==> config.mk <==
export PLATFORM = asap7
export DESIGN_NAME = mem_access_flat
export DESIGN_NICKNAME = d
export VERILOG_FILES = /design/src/rtl/mem_access_if.sv /design/src/rtl/mem_access.sv /design/src/flat_wrapper.sv
export SDC_FILE = /design/constraint.sdc
export NUM_CORES = 1
export LEC_CHECK = 0
export BUFFER_PORTS_ARGS = -buffer_cell BUFx2_ASAP7_75t_R
export CAP_MARGIN = 20
export CELL_PAD_IN_SITES_DETAIL_PLACEMENT = 2
export CELL_PAD_IN_SITES_GLOBAL_PLACEMENT = 2
export CORE_UTILIZATION = 30
export CORNER = BC
export CTS_BUF_LIST = BUFx4_ASAP7_75t_R
export DETAILED_ROUTE_END_ITERATION = 7
export PLACE_DENSITY = 0.86
export SLEW_MARGIN = 25
export SYNTH_ARGS = -nofsm -noshare
export SYNTH_HDL_FRONTEND = slang
export SYNTH_SLANG_ARGS = --single-unit
==> constraint.sdc <==
# times in ps, capacitances in fF
create_clock -name clk -period 190 [get_ports clk]
set_input_delay 47.5 -clock clk [delete_from_list [all_inputs] [get_ports clk]]
set_output_delay 47.5 -clock clk [all_outputs]
set_load 3 [all_outputs]
==> src/rtl/mem_access_if.sv <==
// Data-memory request/valid bus between the mem_access stage (master) and the memory (slave).
interface mem_access_if;
   logic        mem_en;
   logic        mem_wr;
   logic [15:0] mem_addr;
   logic [15:0] mem_wdata;
   logic [15:0] mem_rdata;
   logic        mem_valid;

   modport master (
      output mem_en, mem_wr, mem_addr, mem_wdata,
      input  mem_rdata, mem_valid
   );

   modport slave (
      input  mem_en, mem_wr, mem_addr, mem_wdata,
      output mem_rdata, mem_valid
   );
endinterface

==> src/rtl/mem_access.sv <==
// Memory-access pipeline stage: word-aligned LW/SW over a variable-latency request/valid
// bus, stalling the PC while an access is outstanding and abandoning it after TIMEOUT waits.
module mem_access #(
   parameter int unsigned TIMEOUT = 15
) (
   input  logic                clk,
   input  logic                rst_n,
   input  logic [15:0]         aluResult,
   input  logic [15:0]         writeData,
   input  logic                MemRead,
   input  logic                MemWrite,
   input  logic                MemtoReg,
   mem_access_if.master        mem,
   output logic                stall,
   output logic [15:0]         wb_data,
   output logic                err
);
   typedef enum logic [1:0] {IDLE, REQ, WAIT, DONE} state_t;

   localparam logic [7:0] LAST_WAIT = 8'(TIMEOUT - 1);

   state_t      state_q, state_d;
   logic [7:0]  cnt_q;
   logic [15:0] rdata_q;
   logic        req;
   logic        start;
   logic        complete;
   logic        expire;

   assign req = MemRead | MemWrite;

   always_comb begin
      // NOTE: every signal written here gets a default first, so no path can infer a latch.
      state_d  = state_q;
      start    = 1'b0;
      complete = 1'b0;
      expire   = 1'b0;
      stall    = 1'b0;
      case (state_q)
         IDLE: begin
            stall = req;
            if (req) begin
               start   = 1'b1;
               state_d = REQ;
            end
         end
         REQ: begin
            stall   = 1'b1;
            state_d = WAIT;
         end
         WAIT: begin
            stall = 1'b1;
            // A completion in the last permitted wait cycle beats the timeout.
            if (mem.mem_valid) begin
               complete = 1'b1;
               state_d  = DONE;
            end else if (cnt_q == LAST_WAIT) begin
               expire  = 1'b1;
               state_d = DONE;
            end
         end
         DONE:    state_d = IDLE;
         default: state_d = IDLE;
      endcase
   end

   always_ff @(posedge clk or negedge rst_n) begin
      // NOTE: sequential state uses <= so every register updates from pre-edge values.
      if (!rst_n) state_q <= IDLE;
      else        state_q <= state_d;
   end

   always_ff @(posedge clk or negedge rst_n) begin
      if (!rst_n) begin
         mem.mem_en    <= 1'b0;
         mem.mem_wr    <= 1'b0;
         mem.mem_addr  <= '0;
         mem.mem_wdata <= '0;
         cnt_q         <= '0;
         rdata_q       <= '0;
         err           <= 1'b0;
      end else begin
         mem.mem_en <= start;
         if (start) begin
            mem.mem_addr  <= {aluResult[15:1], 1'b0};
            mem.mem_wdata <= writeData;
            mem.mem_wr    <= MemWrite;
         end

         if (start)
            cnt_q <= '0;
         else if (state_q == WAIT && cnt_q != 8'hFF)
            cnt_q <= cnt_q + 8'd1;

         if (complete && !mem.mem_wr)
            rdata_q <= mem.mem_rdata;
         else if (expire)
            rdata_q <= '0;

         // Conflicting LW+SW decode proceeds as a store but is still flagged.
         if (expire || (start && MemRead && MemWrite))
            err <= 1'b1;
      end
   end

   assign wb_data = MemtoReg ? rdata_q : aluResult;

endmodule
==> src/flat_wrapper.sv <==
// flat-port wrapper written by rule: the top's interface ports become plain ports
module mem_access_flat 
#(
   parameter int unsigned TIMEOUT = 15
)
  (clk, rst_n, aluResult, writeData, MemRead, MemWrite, MemtoReg, stall, wb_data, err, mem_mem_en, mem_mem_wr, mem_mem_addr, mem_mem_wdata, mem_mem_rdata, mem_mem_valid);
  mem_access_if mem_i ();
  input  logic clk;
  input  logic rst_n;
  input  logic [15:0] aluResult;
  input  logic [15:0] writeData;
  input  logic MemRead;
  input  logic MemWrite;
  input  logic MemtoReg;
  output logic stall;
  output logic [15:0] wb_data;
  output logic err;
  output wire logic [$bits(mem_i.mem_en)-1:0] mem_mem_en;
  output wire logic [$bits(mem_i.mem_wr)-1:0] mem_mem_wr;
  output wire logic [$bits(mem_i.mem_addr)-1:0] mem_mem_addr;
  output wire logic [$bits(mem_i.mem_wdata)-1:0] mem_mem_wdata;
  input wire logic [$bits(mem_i.mem_rdata)-1:0] mem_mem_rdata;
  input wire logic [$bits(mem_i.mem_valid)-1:0] mem_mem_valid;
  assign mem_mem_en = mem_i.mem_en;
  assign mem_mem_wr = mem_i.mem_wr;
  assign mem_mem_addr = mem_i.mem_addr;
  assign mem_mem_wdata = mem_i.mem_wdata;
  assign mem_i.mem_rdata = mem_mem_rdata;
  assign mem_i.mem_valid = mem_mem_valid;
  mem_access #(.TIMEOUT(TIMEOUT)) u_core (.clk(clk), .rst_n(rst_n), .aluResult(aluResult), .writeData(writeData), .MemRead(MemRead), .MemWrite(MemWrite), .MemtoReg(MemtoReg), .mem(mem_i), .stall(stall), .wb_data(wb_data), .err(err));
endmodule
**Word-level counts from Yosys, hierarchy flattened**

Cells that the tools add are included.

- Bits in registers: 60
- Input bits: 54
- Output and inout port bits: 52
- Logic and storage cells: 45

- Add/sub/neg operators: 1
- Equal/unequal tests: 7
- Multiplexer cells: 17
- Bitwise logic cells: 1
- Reduce and logical (&&, ||, !) cells: 11

Operators with widths:

| operator | number |
|---|---|
| $mux 16 | 3 |
| $mux 8 | 2 |
| $add 8x1->8 const B | 1 |
| $eq 8x4->1 const B | 1 |
| $ne 8x8->1 const B | 1 |
| $pmux 2 s4 | 1 |
| $mux 1 | 7 |
| $mux 2 | 3 |
| $eq 2x2->1 const B | 2 |
| $logic_and 1x1->1 | 4 |
| $reduce_bool 2->1 | 2 |
| $ne 3x2->1 const B | 1 |
| $eq 2x1->1 const B | 1 |
| $logic_not 2->1 | 1 |
| $ne 2x1->1 const B | 1 |
| $pmux 1 s2 | 1 |
| $reduce_and 2->1 | 1 |
| $reduce_or 2->1 | 1 |
| $logic_not 1->1 | 1 |
| $logic_or 1x1->1 | 1 |
| $or 1x1->1 | 1 |

**Depth between registers and ports, before layout**

Gate-level depths: netlist of the first run.

- Depth after elaboration: 6
- Depth in mapped cells: 6
- Gate-level depth less buffers: 4

**Worst setup path after synthesis of the first run**

Ideal clock, no wire load.

- Path kind: register to output
- Start point: register u_core.state_q[0]
- End point: output port stall
- Arrival time: 158.3 ps
- Required time: 142.5 ps
- Path slack: -15.8 ps
- Cell stages (with the launch flop): 6
- Path buffers: 2
- Path through: DFFASRHQNx1 > AND2x2 > OA21x2 > BUFx2 > BUFx2 > OR2x2

- Longest elaborated chain between the ends: 3
- Elaborated cells between the ends (all ways): 5
- Those cells by class: eq/ne: 2; mux: 1; reduce/logical: 2

RTL lines:

| element | RTL line | text |
|---|---|---|
| start, declared | mem_access.sv:22 | `state_t state_q, state_d;` |
| start signal, assigned | mem_access.sv:70 | `else state_q <= state_d;` |
| $eq 2x1->1 or $eq 2x2->1 (tied branches) | mem_access.sv:39 | `case (state_q)` |
| $reduce_or 2->1 (no line) | -- |  |
| $pmux 1 s2 * | mem_access.sv:39 |  |
| end, declared | flat_wrapper.sv:15 | `output logic stall;` |

Every way passes the cells marked *; elsewhere a longest branch is shown, timed or not.

**Final worst setup path of the first run**

Ends and elaborated chain as after synthesis.

==> results of run 1 <==
[cells in the final DEF, fill, tap and decap left out, types with 4 or more instances in the layout]
| master | count |
|---|---|
| AOI21x1 | 6 |
| INVx1 | 62 |
| BUFx4 | 11 |
| AO22x2 | 10 |
| AND2x2 | 18 |
| DFFASRHQNx1 | 60 |
| INVx2 | 4 |
| AO22x1 | 6 |
| TIEHIx1 | 60 |
| BUFx3 | 45 |
| BUFx6f | 9 |
| BUFx2 | 87 |
| NAND2x1 | 7 |
| NOR2x1 | 35 |
| AO21x1 | 47 |
| OR4x1 | 6 |
[worst max-delay path by stage]
| stage | slack [ps] | cells after the start | endpoint | from |
|---|---|---|---|---|
| after floorplan | 0.3 | 5 | stall | u_core.state_q[0] |
| after global placement | 14 | 5 | wb_data[11] | MemtoReg |
| after detailed placement | 12 | 4 | stall | u_core.state_q[1] |
| after CTS | -25 | 4 | stall | u_core.state_q[0] |
| after global routing | -31 | 4 | stall | u_core.state_q[1] |
| final | -24 | 4 | stall | u_core.state_q[0] |
[metal layers]
layer / up-vias / wire length (um)
M1: 1285 / -
M2: 1821 / 400
M3: 171 / 557
M4: 80 / 71
M5: 0 / 65
M6: 0 / 0
M7: - / 0
[cells in the mapped netlist (2+ instances only)]
library cell  instances  share of area
INVx1                63          0.064
DFFASRHQNx1          60           0.53
AO21x1               47          0.096
NOR2x1               35          0.071
AND2x2               18          0.037
AO22x2               10          0.034
BUFx2                 8          0.014
NAND2x1               7          0.014
AO22x1                6          0.018
AOI21x1               6          0.016
OR4x1                 6          0.014
BUFx3                 5          0.010
AOI211x1              3          0.012
OA21x2                3         0.0071
OAI21x1               3         0.0081
OR2x2                 3         0.0061
OR3x1                 3         0.0061
AND3x1                2         0.0041
AOI22x1               2         0.0068
BUFx4f                2         0.0054
OA211x2               2         0.0054
OR5x1                 2         0.0054
[metrics by stage]
| step | setup WS [ps] | std cells | util | setup TNS, ps | area, sq um |
|---|---|---|---|---|---|
| 2_1_floorplan | 0.2993 | 361 | - | 0 | 45.84 |
| 3_3_place_gp | 13.62 | 553 | 0.3972 | 0 | 56.31 |
| 3_5_place_dp | 11.82 | 553 | 0.3972 | 0 | 56.31 |
| 4_1_cts | -25.30 | 581 | 0.4169 | -29.92 | 59.11 |
| 5_1_grt | -30.66 | 589 | 0.4220 | -135.1 | 59.84 |
| 6_report | -23.62 | 589 | 0.4220 | -23.69 | 59.84 |
[area by class of cell]
cell class              instances  area [sq um]  area share
inverters                      63         2.770     0.04630
tie cells                      61         2.668     0.04459
clock inverters                 4        0.2479    0.004142
flip-flops and latches         60         22.74      0.3801
well taps                      88         2.566     0.04289
clock buffers                  11         1.123     0.01876
repair buffers                141         11.59      0.1937
multi-input cells             161         16.13      0.2695
[cell families (layout without fill, tap and decap cells)]
family          after synthesis  in the layout  synth area share
compound gates               83             83            0.2070
buf+inv                      79            219           0.09658
simple gates                 76             76            0.1579
flops                        60             60            0.5286
other cells                   2             61          0.002033
xor+xnor                      2              2          0.007794
[power breakdown]
part | internal, mW | switching (mW)
registers | 0.762 | 0.145
clock network | 0.145 | 0.167
logic | 0.736 | 0.709
[flip-flops by register name (all words and copies together), names as in the netlist]
signal                cells
u_core.mem.mem_wdata     16
u_core.mem.mem_en         1
u_core.mem.mem_addr      15
u_core.state_q            2
u_core.cnt_q              8
u_core.err                1
u_core.rdata_q           16
u_core.mem.mem_wr         1
[what timing repair did]
action	CTS	global route
pin swaps	3	0
gates cloned	0	0
resized for setup	18	2
setup buffers	13	8
endpoints found under the setup margin	16	17
==> metrics.md, run 1 <==
| Metric | Value |
|---|---|
| Die W | `between 10 and 15 um` |
| FF+latch count, synth | `60` |
| R2R Path Start | `u_core.state_q[1]` |
| Max Clk Rate | `between 4 and 5 GHz` |
| H-tree depth | `3` |
| M2 usage | `0.1405` |
| GRT Util Overall | `0.07111` |
| Routed length per instance | `roughly 1.9 um` |
| Mapped Area | `about 43 sq um` |
| Hold path depth | `2` |
| Antenna Nets Post-Route | `0` |
| Worst Path Arrival | `~170 ps` |
| Final hold vios | `0` |
| PortBufs | `roughly 100` |
| Clk pin slew, worst setup/hold paths | `between 10 and 15 ps` |
| Worst EP required | `~140 ps` |
| Core box area | `141.8 sq um` |
| First-pass GRT wire length | `1729 um` |
| CTS Hold Bufs | `0` |
| Total power | `about 2.7 mW` |
| IR drop worst, VDD | `between 6 and 7 mV` |
| Period minus WS final | `approximately 210 ps` |
| Leakage Power | `27.12 nW` |
| WP buf/inv | `2` |
| DR pass1 iterations | `4` |
| Tcrit/Tclk final | `1.124` |
| R2R Setup Slk | `1 ps` |
| Root Buffer | `BUFx4` |
| Ys flop type | `DFFASRHQNx1` |
| Hold slack | `13.62 ps` |
| Total number of vias | `between 3k and 4k` |
| Fill cells | `between 900 and 1k` |
| Final Net Count | `between 500 and 600` |
| Syn Area/Cell | `about 0.14 sq um` |
| Failing checks | `negative setup slack` |
| Vias in the first global route | `between 3k and 4k` |
| IO Count | `~110` |
| Grt M4 use | `0.02124` |
| Post-DP HPWL | `between 800 and 900 um` |
| Max Cap Viol | `0` |
| Synth unique cells | `28` |
| RSZ-0062 raised after global routing | `true` |
| Die ar. | `slightly below 200 sq um` |
| Fin. max-slew vios | `0` |
| Worst-Margin Slew | `between 90 and 100 ps` |
| Synth Warn # | `1` |
| Final worst slack | `-23.62 ps` |
| Slowest-stage cell, CP | `DFFASRHQNx1` |
| Rel. slew slack | `0.6929` |
| Status | `finished, violations left` |
| Clock Tree Buf Depth | `2` |
| Ant diodes | `0` |
| CP endpoint kind | `output port` |
| Post-Route Skew | `slightly below 3 ps` |
| Most used routing layer | `M3` |
| Worst hold path startpoint | `writeData[8]` |
| Initial Util | `0.3035` |
| Post-synthesis sequential area ratio | `0.5286` |
| GP Congestion | `around 0.54` |
| Largest net degree at the start of global routing | `a little over 60` |
| Cells after Synth | `a little over 300` |
| CTS tree | `done` |
| Worst-path maximum fanout | `3` |
| Worst skew pair latency | `around 45 ps` |
| Async S/R FF share, synth | `1.000` |
| Share of post-route cells with drive strength above 1 | `0.3892` |
| Hold Crit Endpoint | `u_core.mem.mem_wdata[8]` |
| R2r endpoint | `u_core.rdata_q[2]` |
| CTS buffer count | `9` |
| PwrDens | `about 45000 nW/um^2` |
| Crit start category | `register` |
| Site Rows | `44` |
| M3 Use GR | `0.1480` |
| Initial drt markers | `98` |
| Syn-to-layout area delta | `39.07%` |
| Reg2reg path depth | `7` |
| Die span in y | `13.98 um` |
| Final setup vio count | `2` |
| Residual DRC | `0` |
| Worst path cell trace | `BUFx3, XOR2x2, OR2x6, BUFx6f` |
| Routed WL | `1094 um` |
| Grt ovf | `0` |
| Critical Path Max Stage Delay | `around 48 ps` |
| Largest delay share family, worst path | `flip-flops` |
| Clock sinks | `60` |
| Via/cell ratio | `~5.7` |
| Crit path kind | `register to output port` |
| Worst hold-check path type | `input pin to register` |
No activity file was read; power rests on OpenSTA's default activity.
==> run 2: changes to the inputs <==
Settings changed: BUFFER_PORTS_ARGS -buffer_cell BUFx2_ASAP7_75t_R to -buffer_cell BUFx4_ASAP7_75t_R, CTS_CLUSTER_DIAMETER set to 30, PLACE_DENSITY 0.86 to 0.83.
Clock period 190 ps to 206 ps, I/O delays scaled along.
==> metrics.md, run 2 (same netlist as run 1, synthesis figures left out) <==
| Metric | Value |
|---|---|
| Crit path kind | `register to output port` |
| Dpl cells | `547 (-1.1%)` |
| GRT Util Overall | `0.07072 (-0.0003924)` |
| Via/cell ratio | `5.739 (+0.70%)` |
| Post-Route Skew | `2.327 ps (-0.5608 ps)` |
| Post-DP HPWL | `819.6 um (+0.33%)` |
| GP Congestion | `0.5445 (+0.33%)` |
| CP endpoint kind | `output port` |
| Die span in y | `13.98 um (unchanged)` |
| Routed length per instance | `1.914 um (+3.0%)` |
| Final hold vios | `0 (unchanged)` |
| Clk pin slew, worst setup/hold paths | `15 ps (about the same)` |
| CP Capture Point | `stall` |
| Die W | `13.98 um (unchanged)` |
| Antenna Nets Post-Route | `0 (unchanged)` |
| Site Rows | `44 (unchanged)` |
| Max Clk Rate | `about 4.6 GHz` |
| First-pass GRT wire length | `1740 um (+0.64%)` |
| Fin area | `60.57 sq um (+1.2%)` |
| Rel. slew slack | `0.6167 (-0.07616)` |
| Tcrit/Tclk final | `1.046` |
| DP Area | `58.61 sq um (+4.1%)` |
| Status | `finished, violations left` |
| Worst EP required | `155 ps (+12 ps)` |
| Die ar. | `195.3 sq um (unchanged)` |
| Critical Path Source | `u_core.state_q[1]` |
| CTS Hold Bufs | `0 (unchanged)` |
| Max Cap Viol | `0 (unchanged)` |
| Largest net degree at the start of global routing | `71 (+16%)` |
| R2r endpoint | `u_core.rdata_q[0]` |
| Most frequent cells in the layout | `BUFx4, INVx1, DFFASRHQNx1, TIEHIx1, AO21x1` |
| Syn-to-layout area delta | `40.76%` |
| Residual DRC | `0 (unchanged)` |
| Worst-path maximum fanout | `2 (-1)` |
| Grt ovf | `0 (unchanged)` |
| Failing checks | `negative setup slack` |
| Clock sinks | `60 (unchanged)` |
| Final worst slack | `-9.515 ps (+14.11 ps)` |
| Clock Tree Buf Depth | `2 (unchanged)` |
| Most common cell after layout, fill and taps aside | `BUFx4` |
| Routed WL | `1087 um (-0.64%)` |
| Registers with the most flip-flops | `u_core.mem.mem_wdata x16, u_core.rdata_q x16, u_core.mem.mem_addr x15` |
| DR pass1 iterations | `2 (-2)` |
| CTS buffer count | `9 (unchanged)` |
| Root Buffer | `BUFx4` |
| Final setup vio count | `1 (-1)` |
| R2R Setup Slk | `11 ps (+9 ps)` |
| Total power | `2.452 mW (-8.0%)` |
| H-tree depth | `3 (unchanged)` |
| Final Net Count | `529 (-4.0%)` |
| Worst skew pair latency | `45 ps (about the same)` |
| Fill cells | `908 (-1.1%)` |
| Fin. max-slew vios | `0 (unchanged)` |
| Initial drt markers | `115 (+17%)` |
| R2R Path Start | `u_core.state_q[1]` |
| PortBufs | `104 (unchanged)` |
| Vias in the first global route | `3400 (-1.6%)` |
| Crit start category | `register` |
| Hold slack | `21.45 ps (+7.834 ps)` |
| Core box area | `141.8 sq um (unchanged)` |
| Reg2reg path depth | `7 (unchanged)` |
| IR drop worst, VDD | `7.448 mV (+19%)` |
| RSZ-0062 raised after global routing | `true` |
| CTS tree | `done` |
| Share of post-route cells with drive strength above 1 | `0.3604 (-0.02880)` |
| Register Area | `22.74 sq um (unchanged)` |
| IO Count | `106 (unchanged)` |
| Total number of vias | `3260 (-2.9%)` |
| Ant diodes | `0 (unchanged)` |
| PwrDens | `40490 nW/um^2 (-9.1%)` |
| Period minus WS final | `between 200 and 250 ps` |
| Initial Util | `0.3035 (unchanged)` |
| Multi-input gate area | `16.10 sq um (-0.18%)` |
| Leakage Power | `28.19 nW (+3.9%)` |
| Layout Cells excl Fill | `568 (-3.6%)` |
| Worst Path Arrival | `164 ps (-2 ps)` |
| Worst-Margin Slew | `122.6 ps (+24.37 ps)` |
| Worst hold-check path type | `input pin to async pin` |
run 2: changes by cell type in the layout (fill, tap and decap cells not counted), moves of 8 or more:
| cell | before | now |
|---|---|---|
| BUFx4 | 11 | 112 |
| BUFx2 | 87 | 0 |
| BUFx3 | 45 | 14 |
| BUFx6f | 9 | 1 |
run 2: where the power goes:
| part | internal [mW] | leakage, nW | total [mW] | switching (mW) |
|---|---|---|---|---|
| Combinational | 0.697 | 20.4 | 1.33 | 0.631 |
| Sequential | 0.703 | 6.78 | 0.830 | 0.128 |
| Clock | 0.126 | 0.989 | 0.293 | 0.167 |
run 2: area by class of cell:
| type | instances | share of cell area |
|---|---|---|
| inverter | 63 | 0.04550 |
| timing repair buffer | 119 | 0.2037 |
| tie | 61 | 0.04405 |
| clock inverter | 6 | 0.006259 |
| tap | 88 | 0.04237 |
| sequential | 60 | 0.3755 |
| multi-input combinational | 161 | 0.2658 |
| clock buffer | 10 | 0.01685 |
run 2: repair_timing:
| item | in CTS | in global routing |
|---|---|---|
| setup buffers | 3 | 2 |
| gates cloned | 0 | 0 |
| endpoints found under the setup margin | 1 | 3 |
| pin swaps | 1 | 0 |
| hold endpoints to repair | 0 | 0 |
| gates resized for setup | 3 | 1 |
run 2: worst max-delay path: stages (launching register included):
cell         delay (ps)
DFFASRHQNx1          47
BUFx3                19
XOR2x2               25
OR2x2                15
BUFx6f               12
run 2: worst min path at each step:
stage | end | cells past startpoint
finish | u_core.mem.mem_wdata[2] | 1
global route | u_core.rdata_q[6] | 2
CTS | u_core.mem.mem_wdata[11] | 2
detailed placement | u_core.cnt_q[7] | 1
global placement | u_core.cnt_q[7] | 1
floorplan | u_core.cnt_q[0] | 0
run 2: metal layers:
metal	share of wire	wire length, um	up-vias	GRT usage
M1	-	-	1242	-
M2	0.38	416	1760	0.1516
M3	0.48	517	182	0.1393
M4	0.088	96	72	0.02574
M5	0.052	57	2	0.02900
M6	0	0	2	0
M7	0	0	-	0
run 2: through the flow:
stage	worst slack [ps]	setup TNS, ps	utilization
final	-9.515	-9.515	0.4272
after global routing	-14.77	-15.07	0.4272
after CTS	-9.249	-9.249	0.4259
after detailed placement	5.452	0	0.4134
after global placement	6.897	0	0.4134
after floorplan	1.279	0	-
==> run 3: changes to the inputs <==
Settings changed: CTS_BUF_LIST BUFx4_ASAP7_75t_R to BUFx8_ASAP7_75t_R BUFx16f_ASAP7_75t_R.
==> metrics.md, run 3 (same netlist as run 1, synthesis figures left out) <==
| Metric | Value |
|---|---|
| Status | `finished, violations left` |
| Worst EP required | `155 ps (about the same)` |
| Total power | `2.553 mW (+4.1%)` |
| RSZ-0062 raised after global routing | `true` |
| Most used routing layer | `M2` |
| CTS Hold Bufs | `0 (unchanged)` |
| CP endpoint kind | `output port` |
| Registers with the most flip-flops | `u_core.mem.mem_wdata x16, u_core.rdata_q x16, u_core.mem.mem_addr x15` |
| Worst-path maximum fanout | `2 (unchanged)` |
| Post-Route Skew | `1.807 ps (-0.5195 ps)` |
| Critical Path Source | `u_core.state_q[1]` |
| Initial Util | `0.3035 (unchanged)` |
| Dpl cells | `547 (unchanged)` |
| PwrDens | `41780 nW/um^2 (+3.2%)` |
| Clk pin slew, worst setup/hold paths | `11 ps (-5 ps)` |
| Slowest-stage cell, CP | `DFFASRHQNx1` |
| Routed WL | `1085 um (-0.18%)` |
| Clock sinks | `60 (unchanged)` |
| Max Cap Viol | `0 (unchanged)` |
| PortBufs | `104 (unchanged)` |
| Syn-to-layout area delta | `41.98%` |
| Critical Path Max Stage Delay | `46 ps (about the same)` |
| Fin area | `61.09 sq um (+0.87%)` |
| Clock Tree Buf Depth | `2 (unchanged)` |
| DP Area | `58.61 sq um (unchanged)` |
| Vias in the first global route | `3397 (-0.088%)` |
| Grt M4 use | `0.02574 (unchanged)` |
| Final Net Count | `527 (-0.38%)` |
| Final worst slack | `-2.080 ps (+7.435 ps)` |
| H-tree depth | `3 (unchanged)` |
| Root Buffer | `BUFx8` |
| M2 usage | `0.1509 (-0.0006664)` |
| CTS tree | `done` |
| Period minus WS final | `208.1 ps (-7.435 ps)` |
| Final setup vio count | `1 (unchanged)` |
| Failing checks | `negative setup slack` |
| Fin. max-slew vios | `0 (unchanged)` |
| Initial drt markers | `91 (-21%)` |
| Site Rows | `44 (unchanged)` |
| Leakage Power | `28.79 nW (+2.1%)` |
| Routed length per instance | `1.917 um (+0.17%)` |
| Total number of vias | `3296 (+1.1%)` |
| Ant diodes | `0 (unchanged)` |
| Setup TNS | `-2.080 ps (+7.435 ps)` |
| IO Count | `106 (unchanged)` |
| Worst skew pair latency | `39 ps (-6 ps)` |
| Worst Path Arrival | `157 ps (-7 ps)` |
| DR pass1 iterations | `3 (+1)` |
| Rel. slew slack | `0.5782 (-0.03851)` |
| Max Clk Rate | `4.806 GHz (+3.6%)` |
| Largest net degree at the start of global routing | `71 (unchanged)` |
| Worst-Margin Slew | `135.0 ps (+12.32 ps)` |
| Core box area | `141.8 sq um (unchanged)` |
| CTS buffer count | `9 (unchanged)` |
| Crit path kind | `register to output port` |
| Via/cell ratio | `5.823 (+1.5%)` |
| Reg2reg path depth | `7 (unchanged)` |
| Most frequent cells in the layout | `BUFx4, INVx1, DFFASRHQNx1, TIEHIx1, AO21x1` |
| IR drop worst, VDD | `8.053 mV (+8.1%)` |
| GRT Util Overall | `0.07069 (about the same)` |
| Worst hold-check path type | `input pin to async pin` |
| Worst path cell trace | `BUFx3, XOR2x2, OR2x2, BUFx6f` |
| Most common cell after layout, fill and taps aside | `BUFx4` |
| Die W | `13.98 um (unchanged)` |
| Grt ovf | `0 (unchanged)` |
| Hold slack | `26.02 ps (+4.567 ps)` |
| R2R Path Start | `u_core.state_q[1]` |
| Die span in y | `13.98 um (unchanged)` |
| Post-DP HPWL | `819.6 um (unchanged)` |
| R2R Setup Slk | `11 ps (about the same)` |
| Final hold vios | `0 (unchanged)` |
| Residual DRC | `0 (unchanged)` |
| Antenna Nets Post-Route | `0 (unchanged)` |
| GP Congestion | `0.5445 (unchanged)` |
| Layout Cells excl Fill | `566 (-0.35%)` |
| Die ar. | `195.3 sq um (unchanged)` |
| Tcrit/Tclk final | `1.010 (-0.03609)` |
| R2r endpoint | `u_core.rdata_q[3]` |
| M3 Use GR | `0.1393 (unchanged)` |
| Crit start category | `register` |
| First-pass GRT wire length | `1742 um (+0.11%)` |
| Share of post-route cells with drive strength above 1 | `0.3556 (-0.004768)` |
run 3: cell types whose count changed in the layout (fill, tap and decap cells not counted), sizes merged:
cell / before / now
BUF: 129 / 127
run 3: timing repair:
item                                    in CTS  in global routing
pin swaps                                    1                  0
gates resized for setup                      3                  0
endpoints found under the setup margin       1                  1
setup buffers                                3                  0
run 3: worst max path at each step:
stage / slack [ps] / cells past startpoint / to
2_1_floorplan: 1 / 5 / stall
3_3_place_gp: 7 / 5 / wb_data[14]
3_5_place_dp: 5 / 5 / wb_data[14]
4_1_cts: -2 / 4 / stall
5_1_grt: -7 / 4 / stall
6_report: -2 / 4 / stall
run 3: worst max-delay path, delay by kind of cell (launching register included):
kind	cells	cell delay, ps
and+or+nand+nor	1	15
xor gates and xnor gates	1	25
DFF	1	46
buffers and inverters	2	31
run 3: metal layers:
layer	wire [um]	vias to the layer above
M1	-	1237
M2	418	1814
M3	516	171
M4	90	70
M5	58	2
M6	0	2
M7	0	-
run 3: layout make-up:
class	instances	area [sq um]
Clock buffer	10	1.750
Clock inverter	6	0.3645
Fill cell	901	80.69
Inverter	63	2.756
Multi-Input combinational cell	161	16.10
Sequential cell	60	22.74
Tap cell	88	2.566
Tie cell	61	2.668
Timing Repair Buffer	117	12.15
run 3: per-stage QoR:
step	setup slack [ps]	utilization
2_1_floorplan	1.279	-
3_3_place_gp	6.897	0.4134
3_5_place_dp	5.452	0.4134
4_1_cts	-1.543	0.4309
5_1_grt	-6.698	0.4309
6_report	-2.080	0.4309
run 3: report_power, final:
part / internal (mW) / total (mW) / switching, mW
Clock: 0.229 / 0.401 / 0.172
Combinational: 0.689 / 1.32 / 0.630
Sequential: 0.705 / 0.833 / 0.127
Total: 1.62 / 2.55 / 0.929
